File: config.mk
export PLATFORM = ihp-sg13g2
export DESIGN_NAME = ccff_loader
export DESIGN_NICKNAME = d
export VERILOG_FILES = /design/src/rtl/ccff_loader.sv
export SDC_FILE = /design/constraint.sdc
export NUM_CORES = 1
export LEC_CHECK = 0
export BUFFER_PORTS_ARGS = -buffer_cell sg13g2_buf_2
export CAP_MARGIN = 20
export CELL_PAD_IN_SITES_DETAIL_PLACEMENT = 1
export CELL_PAD_IN_SITES_GLOBAL_PLACEMENT = 1
export CORE_UTILIZATION = 40
export CTS_CLUSTER_DIAMETER = 60
export CTS_CLUSTER_SIZE = 4
export DETAILED_ROUTE_END_ITERATION = 6
export GPL_TIMING_DRIVEN = 0
export PLACE_DENSITY_LB_ADDON = 0.12
export SYNTH_ARGS = -nofsm -noshare
export SYNTH_HDL_FRONTEND = slang
export SYNTH_SLANG_ARGS = --single-unit
File: constraint.sdc
create_clock -name clk -period 1.93 [get_ports clk]
set_input_delay 0.193 -clock clk [delete_from_list [all_inputs] [get_ports clk]]
set_output_delay 0.193 -clock clk [all_outputs]
set_load 0.03 [all_outputs]
File: src/rtl/ccff_loader.sv
// ccff_loader: serializes valid/ready stream words MSB-first onto an OpenFPGA
// configuration chain, stops after bit_count shifts and counts ones on ccff_tail.
module ccff_loader #(
  parameter int WORD_W = 32,
  parameter int CNT_W  = 20
) (
  input  logic              clk,
  input  logic              rst_n,
  input  logic              start,
  input  logic [CNT_W-1:0]  bit_count,
  input  logic              abort,
  input  logic [WORD_W-1:0] s_data,
  input  logic              s_valid,
  output logic              s_ready,
  output logic              ccff_head,
  output logic              prog_en,
  input  logic              ccff_tail,
  output logic              busy,
  output logic              done,
  output logic [CNT_W-1:0]  tail_ones
);

  localparam int WCNT_W = $clog2(WORD_W + 1);

  typedef enum logic [1:0] {
    IDLE   = 2'd0,
    LOAD   = 2'd1,
    FINISH = 2'd2
  } state_t;

  state_t            state;
  state_t            state_nxt;
  logic [WORD_W-1:0] sreg;
  logic [WCNT_W-1:0] wcnt;
  logic [CNT_W-1:0]  total_left;
  logic              start_acc;
  logic              shift_en;
  logic              hs;

  function automatic logic [CNT_W-1:0] sat_inc(input logic [CNT_W-1:0] v);
    return (&v) ? v : v + CNT_W'(1);
  endfunction

  assign start_acc = (state == IDLE) && start && !abort;
  assign shift_en  = (state == LOAD) && (wcnt != '0) && (total_left != '0);
  assign hs        = s_valid && s_ready;

  always_ff @(posedge clk or negedge rst_n) begin
    if (!rst_n) state <= IDLE;
    else        state <= state_nxt;
  end

  always_comb begin
    state_nxt = state;
    if (abort) begin
      state_nxt = IDLE;
    end else begin
      case (state)
        IDLE:    if (start) state_nxt = (bit_count == '0) ? FINISH : LOAD;
        LOAD:    if (total_left == '0) state_nxt = FINISH;
        FINISH:  state_nxt = IDLE;
        default: state_nxt = IDLE;
      endcase
    end
  end

  // Ready only when the current word is on its last bit (or empty) and more
  // bits are still needed than the current word can supply.
  always_comb begin
    s_ready = (state == LOAD) && (wcnt <= WCNT_W'(1)) && (total_left > CNT_W'(wcnt));
    busy    = (state == LOAD);
    done    = (state == FINISH);
  end

  always_ff @(posedge clk or negedge rst_n) begin
    if (!rst_n) begin
      wcnt       <= '0;
      total_left <= '0;
      prog_en    <= 1'b0;
      ccff_head  <= 1'b0;
      tail_ones  <= '0;
    end else if (abort) begin
      wcnt    <= '0;
      prog_en <= 1'b0;
    end else begin
      if (start_acc) begin
        total_left <= bit_count;
        wcnt       <= '0;
        tail_ones  <= '0;
      end else if (prog_en && ccff_tail) begin
        tail_ones <= sat_inc(tail_ones);
      end
      prog_en <= shift_en;
      if (shift_en) begin
        ccff_head  <= sreg[WORD_W-1];
        total_left <= total_left - CNT_W'(1);
      end
      // A fresh word overrides the decrement; its last-bit shift still happens above.
      if (hs)            wcnt <= WCNT_W'(WORD_W);
      else if (shift_en) wcnt <= wcnt - WCNT_W'(1);
    end
  end

  always_ff @(posedge clk) begin
    if (!abort) begin
      if (hs)            sreg <= s_data;
      else if (shift_en) sreg <= {sreg[WORD_W-2:0], 1'b0};
    end
  end

endmodule

-- Word level (Yosys, flattened, before mapping)
Index checks and enable logic that the tools add are counted.
- register bits: 82
- output and inout bits: 25
- word-level logic and storage cells: 59
- bitwise operators: 1
- mux-type cells: 17
- equal/unequal tests: 5
- add/sub/neg operators: 3
- $lt $le $gt $ge: 2
- reductions and logical operators: 24
- operators with widths (cell ; number):
    $mux W20 ; 5
    $mux W32 ; 2
    $logic_not A20 Y1 ; 2
    $mux W6 ; 4
    $add A20 B1 Y20 const B ; 1
    $gt A20 B6 Y1 ; 1
    $reduce_and A20 Y1 ; 1
    $reduce_bool A20 Y1 ; 1
    $sub A20 B1 Y20 const B ; 1
    $logic_and A1 B1 Y1 ; 8
    $mux W2 ; 4
    $reduce_and A2 Y1 ; 4
    $le A6 B1 Y1 const B ; 1
    $reduce_bool A2 Y1 ; 3
    $reduce_bool A6 Y1 ; 1
    $sub A6 B1 Y6 const B ; 1
    $pmux W2 S2 ; 1
    $reduce_bool A4 Y1 ; 1
    $ne A3 B2 Y1 const B ; 1
    $ne A3 B3 Y1 const B ; 1
    $reduce_and A3 Y1 ; 1
    $eq A2 B1 Y1 const B ; 1
    $eq A2 B2 Y1 const B ; 1
    $logic_not A2 Y1 ; 1
    other kinds (4) ; 4

-- Depth between registers and ports, before layout
Gate-level depths: netlist of run 1.
- word-level depth: 7
- mapped depth: 13

-- Least setup slack after synthesis of run 1
OpenSTA, ideal clock, no wires.
- path type: register to register
- from: register wcnt[0]
- to: register sreg[10]
- path buffers: 2
- clock period less this slack: 1425 ps
- required time: 1792 ps
- library setup time: 138 ps
- data arrival time: 1287 ps
- slack: 505 ps
- stages on the path, launching flop included: 9
- cells stage by stage: dfrbpq_1 buf_4 nor2_2 a221oi_1 or4_1 a21oi_1 a21oi_1 buf_2 a221oi_1
- longest elaborated chain between the ends: 6
- elaborated cells on any way between the ends: 11
- classes of those cells: order compare: 2; mux: 1; reduce/logical: 8
- ends and longest elaborated chain (item ; RTL line ; source):
    from (decl) ; 34 ; logic [WCNT_W-1:0] wcnt;
    from (signal assigned) ; 99 ; if (hs) wcnt <= WCNT_W'(WORD_W);
    from (signal assigned) ; 100 ; else if (shift_en) wcnt <= wcnt - WCNT_W'(1);
    parallel branches: the longest is 2 deep, another holds $gt A20 B6 Y1 ; n/a ;
    $logic_and A1 B1 Y1 (*) ; 70 ; s_ready = (state == LOAD) && (wcnt <= WCNT_W'(1)) && (total_left > CNT_W'(wcnt));
    named net s_ready ; 14 ; output logic s_ready,
    $logic_and A1 B1 Y1 (*) ; 46 ; assign hs = s_valid && s_ready;
    $reduce_bool A2 Y1 (no source line) ; n/a ;
    $reduce_and A2 Y1 (no source line) ; n/a ;
    to (signal assigned) ; 106 ; if (hs) sreg <= s_data;
    to (signal assigned) ; 107 ; else if (shift_en) sreg <= {sreg[WORD_W-2:0], 1'b0};
    to (decl) ; 33 ; logic [WORD_W-1:0] sreg;
Mark *: on every way through the listed nets, which the timed path passes.
A chain may end at the register's enable or synchronous reset.

-- Worst setup path after layout of run 1
- from: register total_left[7]
- to: register total_left[18]
- longest elaborated chain between the ends: 4
- elaborated cells on any way between the ends: 6
- classes of those cells: add/sub: 1; mux: 1; reduce/logical: 4
- ends and longest elaborated chain (item ; RTL line ; source):
    from (decl) ; 35 ; logic [CNT_W-1:0] total_left;
    from (signal assigned) ; 87 ; total_left <= bit_count;
    from (signal assigned) ; 96 ; total_left <= total_left - CNT_W'(1);
    parallel branches: the longest is 4 deep, another holds $sub A20 B1 Y20 ; n/a ;
Several ways; the timed one is not identified.

==> results.ini, run 1 <==
[worst_setup_path]
cp_top_family = buffers and inverters
cp_max_fo = 8
rrSetupSlack_ps = 140
crit_chain = nor4_2, and4_1, buf_4, a21oi_2, o21ai_1, buf_8, inv_8, nand2b_2, buf_8, buf_4, buf_16, buf_2, o21ai_1, a22oi_1
critPathKind = reg2reg
critPathRequiredTime_ps = 2100
slowest_delay_ps = 210
worst_setup_path_start_kind = flop
cp.arrival_ps = 1950
rr_worst_depth = 14
rr_endpoint = total_left[18]$_DFFE_PN0P_
worstSetupEndpointType = flop
cp.buffers_inverters = 7
rr_startpoint = total_left[7]$_DFFE_PN0P_
cp_slowest_cell = dfrbpq_1

[min_path]
hp-start = s_data[14]
holdPathStages = 3
hp-class = in2reg
holdPathEnd = sreg[14]$_DFFE_PP_

[routing]
vias = 4036
dr_wl_metal4_um = 327
ant_nets = 0
avgViaCountPerCell = 5.98
first_pass_iters = 4
wl_per_cell_um = 27.1
wl_metal3_mm = 8.08
drt_wl_total_mm = 18.3
wl_metal2_mm = 9.88
drc = 0
drt_iter0_drc = 173

[synthesis]
synth_area_per_cell_um2 = 16.2
synth.largest_area_cell = dfrbpq_1
yosys_warnings = 1
synth_area_um2 = 8120
ys_seq_area_share_pct = 49.5
ys_types = 37
synth_top_area_share_pct = 49.5
synth_area_leaders = dfrbpq_1, a221oi_1, nor2_1
syn_inst = 501
synth-seq-cells = 82

[place]
dpl.hpwl_mm = 14.5
pre_cts_slack_ps = -66.3
gp_congestion = 0.495
port_buffers = 81

[floorplanning]
initial_core_util_pct = 40.9
rows = 37
die_w_um = 177
ios = 83
die_area_um2 = 31500
well_tap_count = 0
die_h_um = 177
core_um2 = 19900

[power]
switching_share_pct = 25.9
internal_power_mw = 5.06
comb_power_share_pct = 25.7
p_leak_nw = 609
powerDensity_nw_per_um2 = 672
clkPwrFrac_pct = 26.9
power.ir.vdd_worst_mv = 16.0
seqPwrFrac_pct = 47.3
p_sw_mw = 1.77

[timing]
period_share_pct = 92.7
slew_headroom_pct = 86.7
max_freq_ghz = 0.559
finalSetupViolCount = 0
tightest_slew_ps = 333
finalHoldViolations = 0
finalSetupTns_ps = 0
fin_crit_ps = 1790
fin_skew_ps = 3.35
layout_setup_ws_ps = 141
finalMaxSlewViolations = 0
drv_fanout = 1

[clocking]
htreeDepth = 4
path_clk_slew_ps = 30
hold_buffers = 0
cts_buffers = 17
clockBufferDepth = 2
cts-root-buf = buf_8
insertion_delay_ps = 290
cts_tree = built
clock_sinks = 82

[finish]
synthToLayoutAreaGrowth_pct = 25.0
mostFrequentLayoutCell = buf_2
finalNetCount = 721
drive_gt1_share_pct = 21.3
final_cell_mix = buf_2, dfrbpq_1, nor2_1
n_antenna_cell = 0

[global_routing]
grt-ovfl-total = 0
grt_pass1_wl_mm = 29.4
grt.total_usage_pct = 8.14
antenna_found_initial = 0
grt_max_degree = 17
grt_pass1_vias = 4406

[status]
violations = fanout limit
status = finished, violations left

[run]
maxCapViolations = 0

cell families after synthesis:
family	count (synthesis)	synth area share, %
buf+inv	85	9.20
other cells	1	0.0894
simple gates	199	22.0
xor+xnor	18	3.22
compound gates	115	15.8
mux	1	0.223
flops	82	49.5
timing repair:
action	4_1_cts	5_1_grt
endpoints found under the setup margin	5	28
setup buffers	0	2
resized for setup	1	6
pin swaps	0	2
cell usage after synthesis, drive strengths merged:
library cell	count
nor4	14
and2	13
inv	51
nor2	72
a21oi	23
or4	3
xor2	8
nand3	22
nand2	26
a221oi	35
nand4	6
a21o	7
dfrbpq	82
buf	34
nor2b	9
nor3	13
tiehi	1
mux2	1
o21ai	43
and4	2
and3	2
a22oi	7
or2	5
nand2b	8
xnor2	10
nand3b	4
metal layers:
layer   global-route usage, %  share of wire (%)
Metal4                 0.0575                1.8
Metal2                   20.5                 54
Metal3                   12.8                 44
Metal5                      0                  0
stage by stage:
step	hold WS [ps]	total power, mW	cells	instance area [µm²]	util [%]
6_report	85.3	6.83	675	10200	51.1
5_1_grt	62.9	7.18	675	10200	51.1
4_1_cts	67.2	6.86	673	10100	50.9
3_5_place_dp	282	4.99	642	9290	46.8
3_3_place_gp	279	4.84	613	9080	45.7
2_1_floorplan	267	4.42	532	8350	-
layout make-up:
type | count | area, µm²
tie | 32 | 232
multi-input combinational | 333 | 3350
clock buffer | 17 | 749
clock inverter | 14 | 76.2
buffer | 34 | 457
fill | 1369 | 9720
inverter | 51 | 290
sequential | 82 | 4020
timing repair buffer | 112 | 983
how the worst max path moves through the flow:
| stage | slack (ps) | endpoint | start | cells past startpoint |
|---|---|---|---|---|
| 6_report | 140 | total_left[18]$_DFFE_PN0P_ | total_left[7]$_DFFE_PN0P_ | 14 |
| 5_1_grt | -4 | sreg[7]$_DFFE_PP_ | total_left[7]$_DFFE_PN0P_ | 11 |
| 4_1_cts | 7 | total_left[18]$_DFFE_PN0P_ | total_left[7]$_DFFE_PN0P_ | 14 |
| 3_5_place_dp | -70 | total_left[14]$_DFFE_PN0P_ | total_left[7]$_DFFE_PN0P_ | 14 |
| 3_3_place_gp | 350 | sreg[10]$_DFFE_PP_ | total_left[7]$_DFFE_PN0P_ | 8 |
| 2_1_floorplan | 500 | sreg[10]$_DFFE_PP_ | wcnt[0]$_DFFE_PN0P_ | 8 |
worst min-delay path, cell delays in order:
cell      delay, ps
buf_2            60
nor2_1           60
a221oi_1         40
power by group through the flow:
stage | logic, mW | registers, mW | clock network (mW)
after floorplan | 1.21 | 3.21 | 0
after global placement | 1.59 | 3.24 | 0
after detailed placement | 1.73 | 3.25 | 0
after CTS | 1.74 | 3.24 | 1.88
after global routing | 1.95 | 3.27 | 1.95
final | 1.76 | 3.23 | 1.84
registers in the layout, summed over array words and instances (netlist names):
name and flops:
state 2, total_left 20, sreg 32, ccff_head 1, tail_ones 20, prog_en 1, wcnt 6
Power figures use the tool's default switching activity.
==> inputs of run 2 (changes only) <==
ABC_AREA = 1   (was unset)
==> run 2 against run 1 <==
The run ends with fanout limit, setup timing unresolved; clock skew rose by 6.8 ps; wire length rose by 26%; clock power barely moved; final cell count rose by 23%; fmax fell by 19%; first-iteration DRC count rose by 83%; register-to-register slack got worse by 410 ps; core utilization rose by 5.2 points; die area rose by 1.4%; via count rose by 22%; total power rose by 5.5%; worst hold slack got worse by 0.64 ps.
==> results.ini, run 2 <==
[floorplanning]
die_w_um = 179  ; was 177 µm
well_tap_count = 0  ; unchanged
die_area_um2 = 31900  ; was 31,500 µm²
core_um2 = 20000  ; was 19,900 µm²
rows = 37  ; unchanged
die_h_um = 179  ; was 177 µm
initial_core_util_pct = 41.3  ; was 40.9%
ios = 83  ; unchanged

[global_routing]
grt_pass1_wl_mm = 34.2  ; was 29.4 mm
antenna_found_initial = 0  ; unchanged
grt-ovfl-total = 0  ; unchanged
grt.total_usage_pct = 9.51  ; was 8.14%
grt_pass1_vias = 5005  ; was 4,406
grt_max_degree = 17  ; unchanged

[finish]
drive_gt1_share_pct = 21.0  ; was 21.3%
synthToLayoutAreaGrowth_pct = 36.3  ; was 25.0%
fin_cells = 828  ; was 675
regMostFlops = sreg  ; unchanged
nFillCells = 1417  ; was 1,369
finalNetCount = 874  ; was 721
final_util_pct = 56.3  ; was 51.1%
mostFrequentLayoutCell = buf_1  ; was buf_2
final_cell_mix = buf_1, buf_2, dfrbpq_1  ; was buf_2, dfrbpq_1, nor2_1
finalInstanceArea_um2 = 11300  ; was 10,200 µm²
n_antenna_cell = 0  ; unchanged
reg_top3 = sreg: 32 flops, tail_ones: 20 flops, total_left: 20 flops  ; unchanged
largest_register_ff_count = 32  ; unchanged

[synthesis]
ys_seq_area_share_pct = 48.6  ; was 49.5%
synthTopCellsByCount = dfrbpq_1, o21ai_1, nor2_1  ; was dfrbpq_1, nor2_1, inv_1
synth.most_common_cell = dfrbpq_1  ; unchanged
ys_types = 31  ; was 37
synth_area_leaders = dfrbpq_1, o21ai_1, a21oi_1  ; was dfrbpq_1, a221oi_1, nor2_1
syn_inst = 568  ; was 501
yosys_most_used_dff = dfrbpq_1  ; unchanged
yosys_warnings = 1  ; unchanged
synth_area_per_cell_um2 = 14.5  ; was 16.2 µm²
synth-seq-cells = 82  ; unchanged
synth_top_area_share_pct = 48.6  ; was 49.5%
synth.largest_area_cell = dfrbpq_1  ; unchanged
synth_area_um2 = 8260  ; was 8120 µm²

[timing]
fin_crit_ps = 2200  ; was 1790 ps
layout_setup_ws_ps = -274  ; was 141 ps
drv_fanout = 1  ; unchanged
rsz0062_at_grt = true
max_freq_ghz = 0.454  ; was 0.559 GHz
tightest_slew_ps = 273  ; was 333 ps
finalHoldViolations = 0  ; unchanged
period_share_pct = 114  ; was 92.7%
finalMaxSlewViolations = 0  ; unchanged
slew_headroom_pct = 89.1  ; was 86.7%
finalSetupTns_ps = -3410  ; was 0 ps
fin_hold_ws_ps = 84.7  ; was 85.3 ps
fin_skew_ps = 10.1  ; was 3.35 ps
finalSetupViolCount = 20  ; was 0

[place]
gp_congestion = 0.498  ; was 0.495
port_buffers = 82  ; was 81
place_area_um2 = 9520  ; was 9290 µm²
dpl.cell_count = 721  ; was 642
dpl.hpwl_mm = 15.5  ; was 14.5 mm
pre_cts_slack_ps = -811  ; was -66.3 ps

[power]
power.ir.vdd_worst_mv = 10.4  ; was 16.0 mV
p_leak_nw = 530  ; was 609 nW
total_power_mw = 7.20  ; was 6.83 mW
powerDensity_nw_per_um2 = 640  ; was 672 nW/µm²

[run]
maxCapViolations = 0  ; unchanged

[worst_setup_path]
cp_max_fo = 8  ; unchanged
worst_setup_path_start_kind = flop  ; unchanged
critPathRequiredTime_ps = 2100  ; about the same
critPathKind = reg2reg  ; unchanged
worstSetupEndpointType = flop  ; unchanged
cp.arrival_ps = 2370  ; was 1950 ps

[routing]
wl_per_cell_um = 27.7  ; was 27.1 µm
ant_nets = 0  ; unchanged
drt_wl_total_mm = 23.0  ; was 18.3 mm
vias = 4918  ; was 4,036
first_pass_iters = 4  ; unchanged
avgViaCountPerCell = 5.94  ; was 5.98
drt_iter0_drc = 316  ; was 173
drc = 0  ; unchanged

[clocking]
cts-root-buf = buf_8  ; unchanged
cts_tree = built  ; unchanged
insertion_delay_ps = 300  ; was 290 ps
path_clk_slew_ps = 30  ; about the same
cts_buffers = 17  ; unchanged
hold_buffers = 0  ; unchanged
clock_sinks = 82  ; unchanged
htreeDepth = 4  ; unchanged
clockBufferDepth = 2  ; unchanged

[status]
violations = fanout limit, setup timing  ; was fanout limit
status = finished, violations left  ; unchanged

[min_path]
hp-class = in2reg  ; unchanged

==> run 2: where the power goes <==
part | total [mW] | internal [mW] | switching [mW]
Combinational | 2.02 | 0.816 | 1.20
Sequential | 3.33 | 3.09 | 0.236
Clock | 1.86 | 1.26 | 0.598
Total | 7.20 | 5.17 | 2.03
==> run 2: critical path: stages (launching register included) <==
cell	delay, ps
dfrbpq_2	190
nand2_2	60
nor3_2	110
nand4_1	160
buf_2	120
nor3_2	90
nand4_1	110
buf_2	120
nor3_2	80
nand3_1	140
nor3_2	130
nand3_1	110
buf_4	100
buf_8	70
nand2_2	70
buf_16	100
buf_16	70
buf_16	70
nand3_1	100
nand2_1	80
==> run 2: layer usage <==
metal / share of wire, % / GRT usage [%] / wire length (µm)
Metal2: 57 / 25.2 / 13000
Metal3: 40 / 13.7 / 9200
Metal4: 3.3 / 0.467 / 747
Metal5: 0 / 0 / 0
==> run 2: area by class of cell <==
type	instances	area (µm²)	share of cell area [%]
Clock inverter	14	76.2	0.677
Sequential cell	82	4020	35.7
Multi-Input combinational cell	402	3760	33.4
Tie cell	32	232	2.06
Timing Repair Buffer	200	1850	16.4
Inverter	50	285	2.53
Clock buffer	17	749	6.66
Buffer	31	281	2.50
==> run 2: timing repair <==
item | in CTS | in global routing
pin swaps | 9 | 21
endpoints found under the hold margin | 0 | 0
resized for setup | 36 | 45
setup endpoints to repair | 63 | 72
setup buffers | 55 | 43
==> run 2: cell families (layout without fill, tap and decap cells) <==
group / after synthesis / after routing / synth area share [%]
AO/OA/AOI/OAI: 140 / 140 / 15.9
XOR/XNOR: 12 / 12 / 2.11
buffers and inverters: 83 / 312 / 6.74
flip-flops: 82 / 82 / 48.6
multiplexers: 1 / 1 / 0.220
other: 1 / 32 / 0.0879
AND/OR/NAND/NOR: 249 / 249 / 26.3
==> run 2: path summary, 6_finish.rpt <==
kind                                          startpoint                   endpoint  slack, ps  cells after the start
worst min-delay path                           s_data[0]      sreg[0]$_SDFFCE_PN0P_         80                      3
min in group asynchronous                          rst_n   tail_ones[4]$_DFFE_PN0P_        250                      2
worst max-delay path            tail_ones[1]$_DFFE_PN0P_  tail_ones[11]$_DFFE_PN0P_       -270                     19
worst min register to register        sreg[26]$_DFFE_PP_         sreg[26]$_DFFE_PP_        300                      2
max in group asynchronous                          rst_n  tail_ones[15]$_DFFE_PN0P_       1090                      4
worst max register to register  tail_ones[1]$_DFFE_PN0P_  tail_ones[11]$_DFFE_PN0P_       -270                     19
==> inputs of run 3 (changes only) <==
==> constraint.sdc (replaced) <==
create_clock -name clk -period 1.93 [get_ports clk]
set_input_delay 0 -clock clk [delete_from_list [all_inputs] [get_ports clk]]
set_output_delay 0 -clock clk [all_outputs]
set_load 0.03 [all_outputs]
==> run 3 against run 2 <==
The run still ends with fanout limit, setup timing unresolved; sequential cell count is the same; sequential power is essentially flat; critical path depth is the same; total power grew 1.5%; wire length grew 6.2%; register-to-register slack gained 40 ps; die area is the same; largest cell class unchanged.
==> results.ini, run 3 (same netlist as run 2, synthesis figures left out) <==
[routing]
avgViaCountPerCell = 5.93  ; was 5.94
drc = 0  ; unchanged
first_pass_iters = 4  ; unchanged
vias = 5255  ; was 4,918
wl_metal2_mm = 13.6  ; was 13.0 mm
wl_metal3_mm = 9.39  ; was 9.20 mm
drt_wl_total_mm = 24.4  ; was 23.0 mm
ant_nets = 0  ; unchanged
wl_per_cell_um = 27.5  ; was 27.7 µm
dr_wl_metal4_mm = 1.33  ; was 747 µm
drt_iter0_drc = 342  ; was 316

[finish]
mostFrequentLayoutCell = buf_1  ; unchanged
regMostFlops = sreg  ; unchanged
finalInstanceArea_um2 = 12200  ; was 11,300 µm²
n_antenna_cell = 0  ; unchanged
synthToLayoutAreaGrowth_pct = 47.6  ; was 36.3%
finalNetCount = 932  ; was 874
regArea_um2 = 4020  ; unchanged
largest_register_ff_count = 32  ; unchanged
drive_gt1_share_pct = 19.5  ; was 21.0%
final_cell_mix = buf_1, buf_2, dfrbpq_1  ; unchanged
nFillCells = 1370  ; was 1,417
fin_cells = 886  ; was 828
multiInputGateArea_um2 = 3760  ; about the same
reg_top3 = sreg: 32 flops, tail_ones: 20 flops, total_left: 20 flops  ; unchanged

[worst_setup_path]
cp.arrival_ps = 2330  ; was 2370 ps
cp_max_fo = 8  ; unchanged
cp_common_cell = nor3_2  ; unchanged
critPathKind = reg2reg  ; unchanged
crit_chain = nand2_2, nor3_2, nand4_1, buf_2, nor3_2, nand4_1, buf_2, nor3_2, nand3_1, nor3_2, nand3_1, buf_4, buf_8, nand2_2, buf_16, buf_16, buf_16, nand3_1, nand2_1  ; unchanged
worstSetupEndpointType = flop  ; unchanged
rr_worst_depth = 19  ; unchanged
worst_setup_path_start_kind = flop  ; unchanged
slowest_delay_ps = 190  ; about the same
cp_slowest_cell = dfrbpq_2  ; unchanged
critPathRequiredTime_ps = 2100  ; about the same

[floorplanning]
initial_core_util_pct = 41.3  ; unchanged
die_h_um = 179  ; unchanged
rows = 37  ; unchanged
ios = 83  ; unchanged
core_um2 = 20000  ; unchanged
die_w_um = 179  ; unchanged
well_tap_count = 0  ; unchanged
die_area_um2 = 31900  ; unchanged

[place]
port_buffers = 82  ; unchanged
place_area_um2 = 9520  ; unchanged
dpl.hpwl_mm = 15.5  ; unchanged
dpl.cell_count = 721  ; unchanged
gp_congestion = 0.498  ; unchanged

[clocking]
htreeDepth = 4  ; unchanged
path_clk_slew_ps = 30  ; about the same
cts_tree = built  ; unchanged
clockBufferDepth = 2  ; unchanged
insertion_delay_ps = 300  ; about the same
clock_sinks = 82  ; unchanged
cts-root-buf = buf_8  ; unchanged
cts_buffers = 17  ; unchanged

[global_routing]
grt_max_degree = 17  ; unchanged
grt.total_usage_pct = 10.2  ; was 9.51%
grt-ovfl-total = 0  ; unchanged
grt_pass1_wl_mm = 36.5  ; was 34.2 mm
grt_pass1_vias = 5283  ; was 5,005
antenna_found_initial = 0  ; unchanged

[run]
maxCapViolations = 0  ; unchanged

[timing]
fin_skew_ps = 8.48  ; was 10.1 ps
fin_crit_ps = 2160  ; was 2200 ps
finalSetupTns_ps = -2890  ; was -3410 ps
finalHoldViolations = 0  ; unchanged
tightest_slew_ps = 269  ; was 273 ps
finalSetupViolCount = 19  ; was 20
layout_setup_ws_ps = -234  ; was -274 ps
drv_fanout = 1  ; unchanged
slew_headroom_pct = 89.3  ; was 89.1%
max_freq_ghz = 0.462  ; was 0.454 GHz
rsz0062_at_grt = true  ; unchanged
finalMaxSlewViolations = 0  ; unchanged
period_share_pct = 112  ; was 114%

[min_path]
hp-class = in2async  ; was in2reg

[status]
status = finished, violations left  ; unchanged
violations = fanout limit, setup timing  ; unchanged

[power]
powerDensity_nw_per_um2 = 600  ; was 640 nW/µm²
p_leak_nw = 487  ; was 530 nW
power.ir.vdd_worst_mv = 8.92  ; was 10.4 mV
total_power_mw = 7.31  ; was 7.20 mW

[run 3: report_power, final]
part	total [mW]	internal [mW]	switching, mW
sequential	3.33	3.09	0.243
clock	1.86	1.26	0.601
combinational	2.12	0.884	1.23
[run 3: layout make-up]
cell class	count	area share, %
Timing Repair Buffer	258	22.8
Buffer	31	2.31
Sequential cell	82	33.0
Multi-Input combinational cell	402	30.8
Clock inverter	14	0.625
Clock buffer	17	6.15
Inverter	50	2.34
Tie cell	32	1.91
[run 3: worst paths after layout]
check                                         start                         to  slack (ps)
hold / removal                                rst_n   tail_ones[4]$_DFFE_PN0P_          70
min in group clk                            s_valid         sreg[25]$_DFFE_PP_          90
setup / recovery           tail_ones[1]$_DFFE_PN0P_  tail_ones[11]$_DFFE_PN0P_        -230
max in group asynchronous                     rst_n  tail_ones[12]$_DFFE_PN0P_        1280
hold reg to reg                  sreg[26]$_DFFE_PP_         sreg[26]$_DFFE_PP_         300
setup reg to reg           tail_ones[1]$_DFFE_PN0P_  tail_ones[11]$_DFFE_PN0P_        -230
[run 3: critical path, delay by kind of cell (launching register included)]
| kind | cells | cell delay [ps] |
|---|---|---|
| simple gates | 12 | 1180 |
| buf+inv | 7 | 650 |
| flops | 1 | 190 |
[run 3: timing repair]
item,CTS,global route
setup buffers,55,46
gates resized for setup,36,47
gates cloned,0,0
endpoints found under the setup margin,63,72
hold buffers,55,0
pin swaps,9,20
endpoints found under the hold margin,56,0
[run 3: routing by layer]
| metal | track usage, % | up-vias | part of all wire [%] |
|---|---|---|---|
| Metal5 | 0 | - | 0.21 |
| Metal2 | 27.6 | 2471 | 56 |
| Metal1 | - | 2593 | - |
| Metal4 | 0.622 | 7 | 5.5 |
| Metal3 | 13.9 | 184 | 39 |
[run 3: through the flow]
stage / setup WS [ps] / util [%] / hold WS [ps]
after floorplan: 34.9 / - / 97.0
after global placement: -138 / 46.1 / 188
after detailed placement: -811 / 47.6 / 187
after CTS: -166 / 58.8 / 49.6
after global routing: -423 / 60.9 / 63.6
final: -234 / 60.9 / 74.0
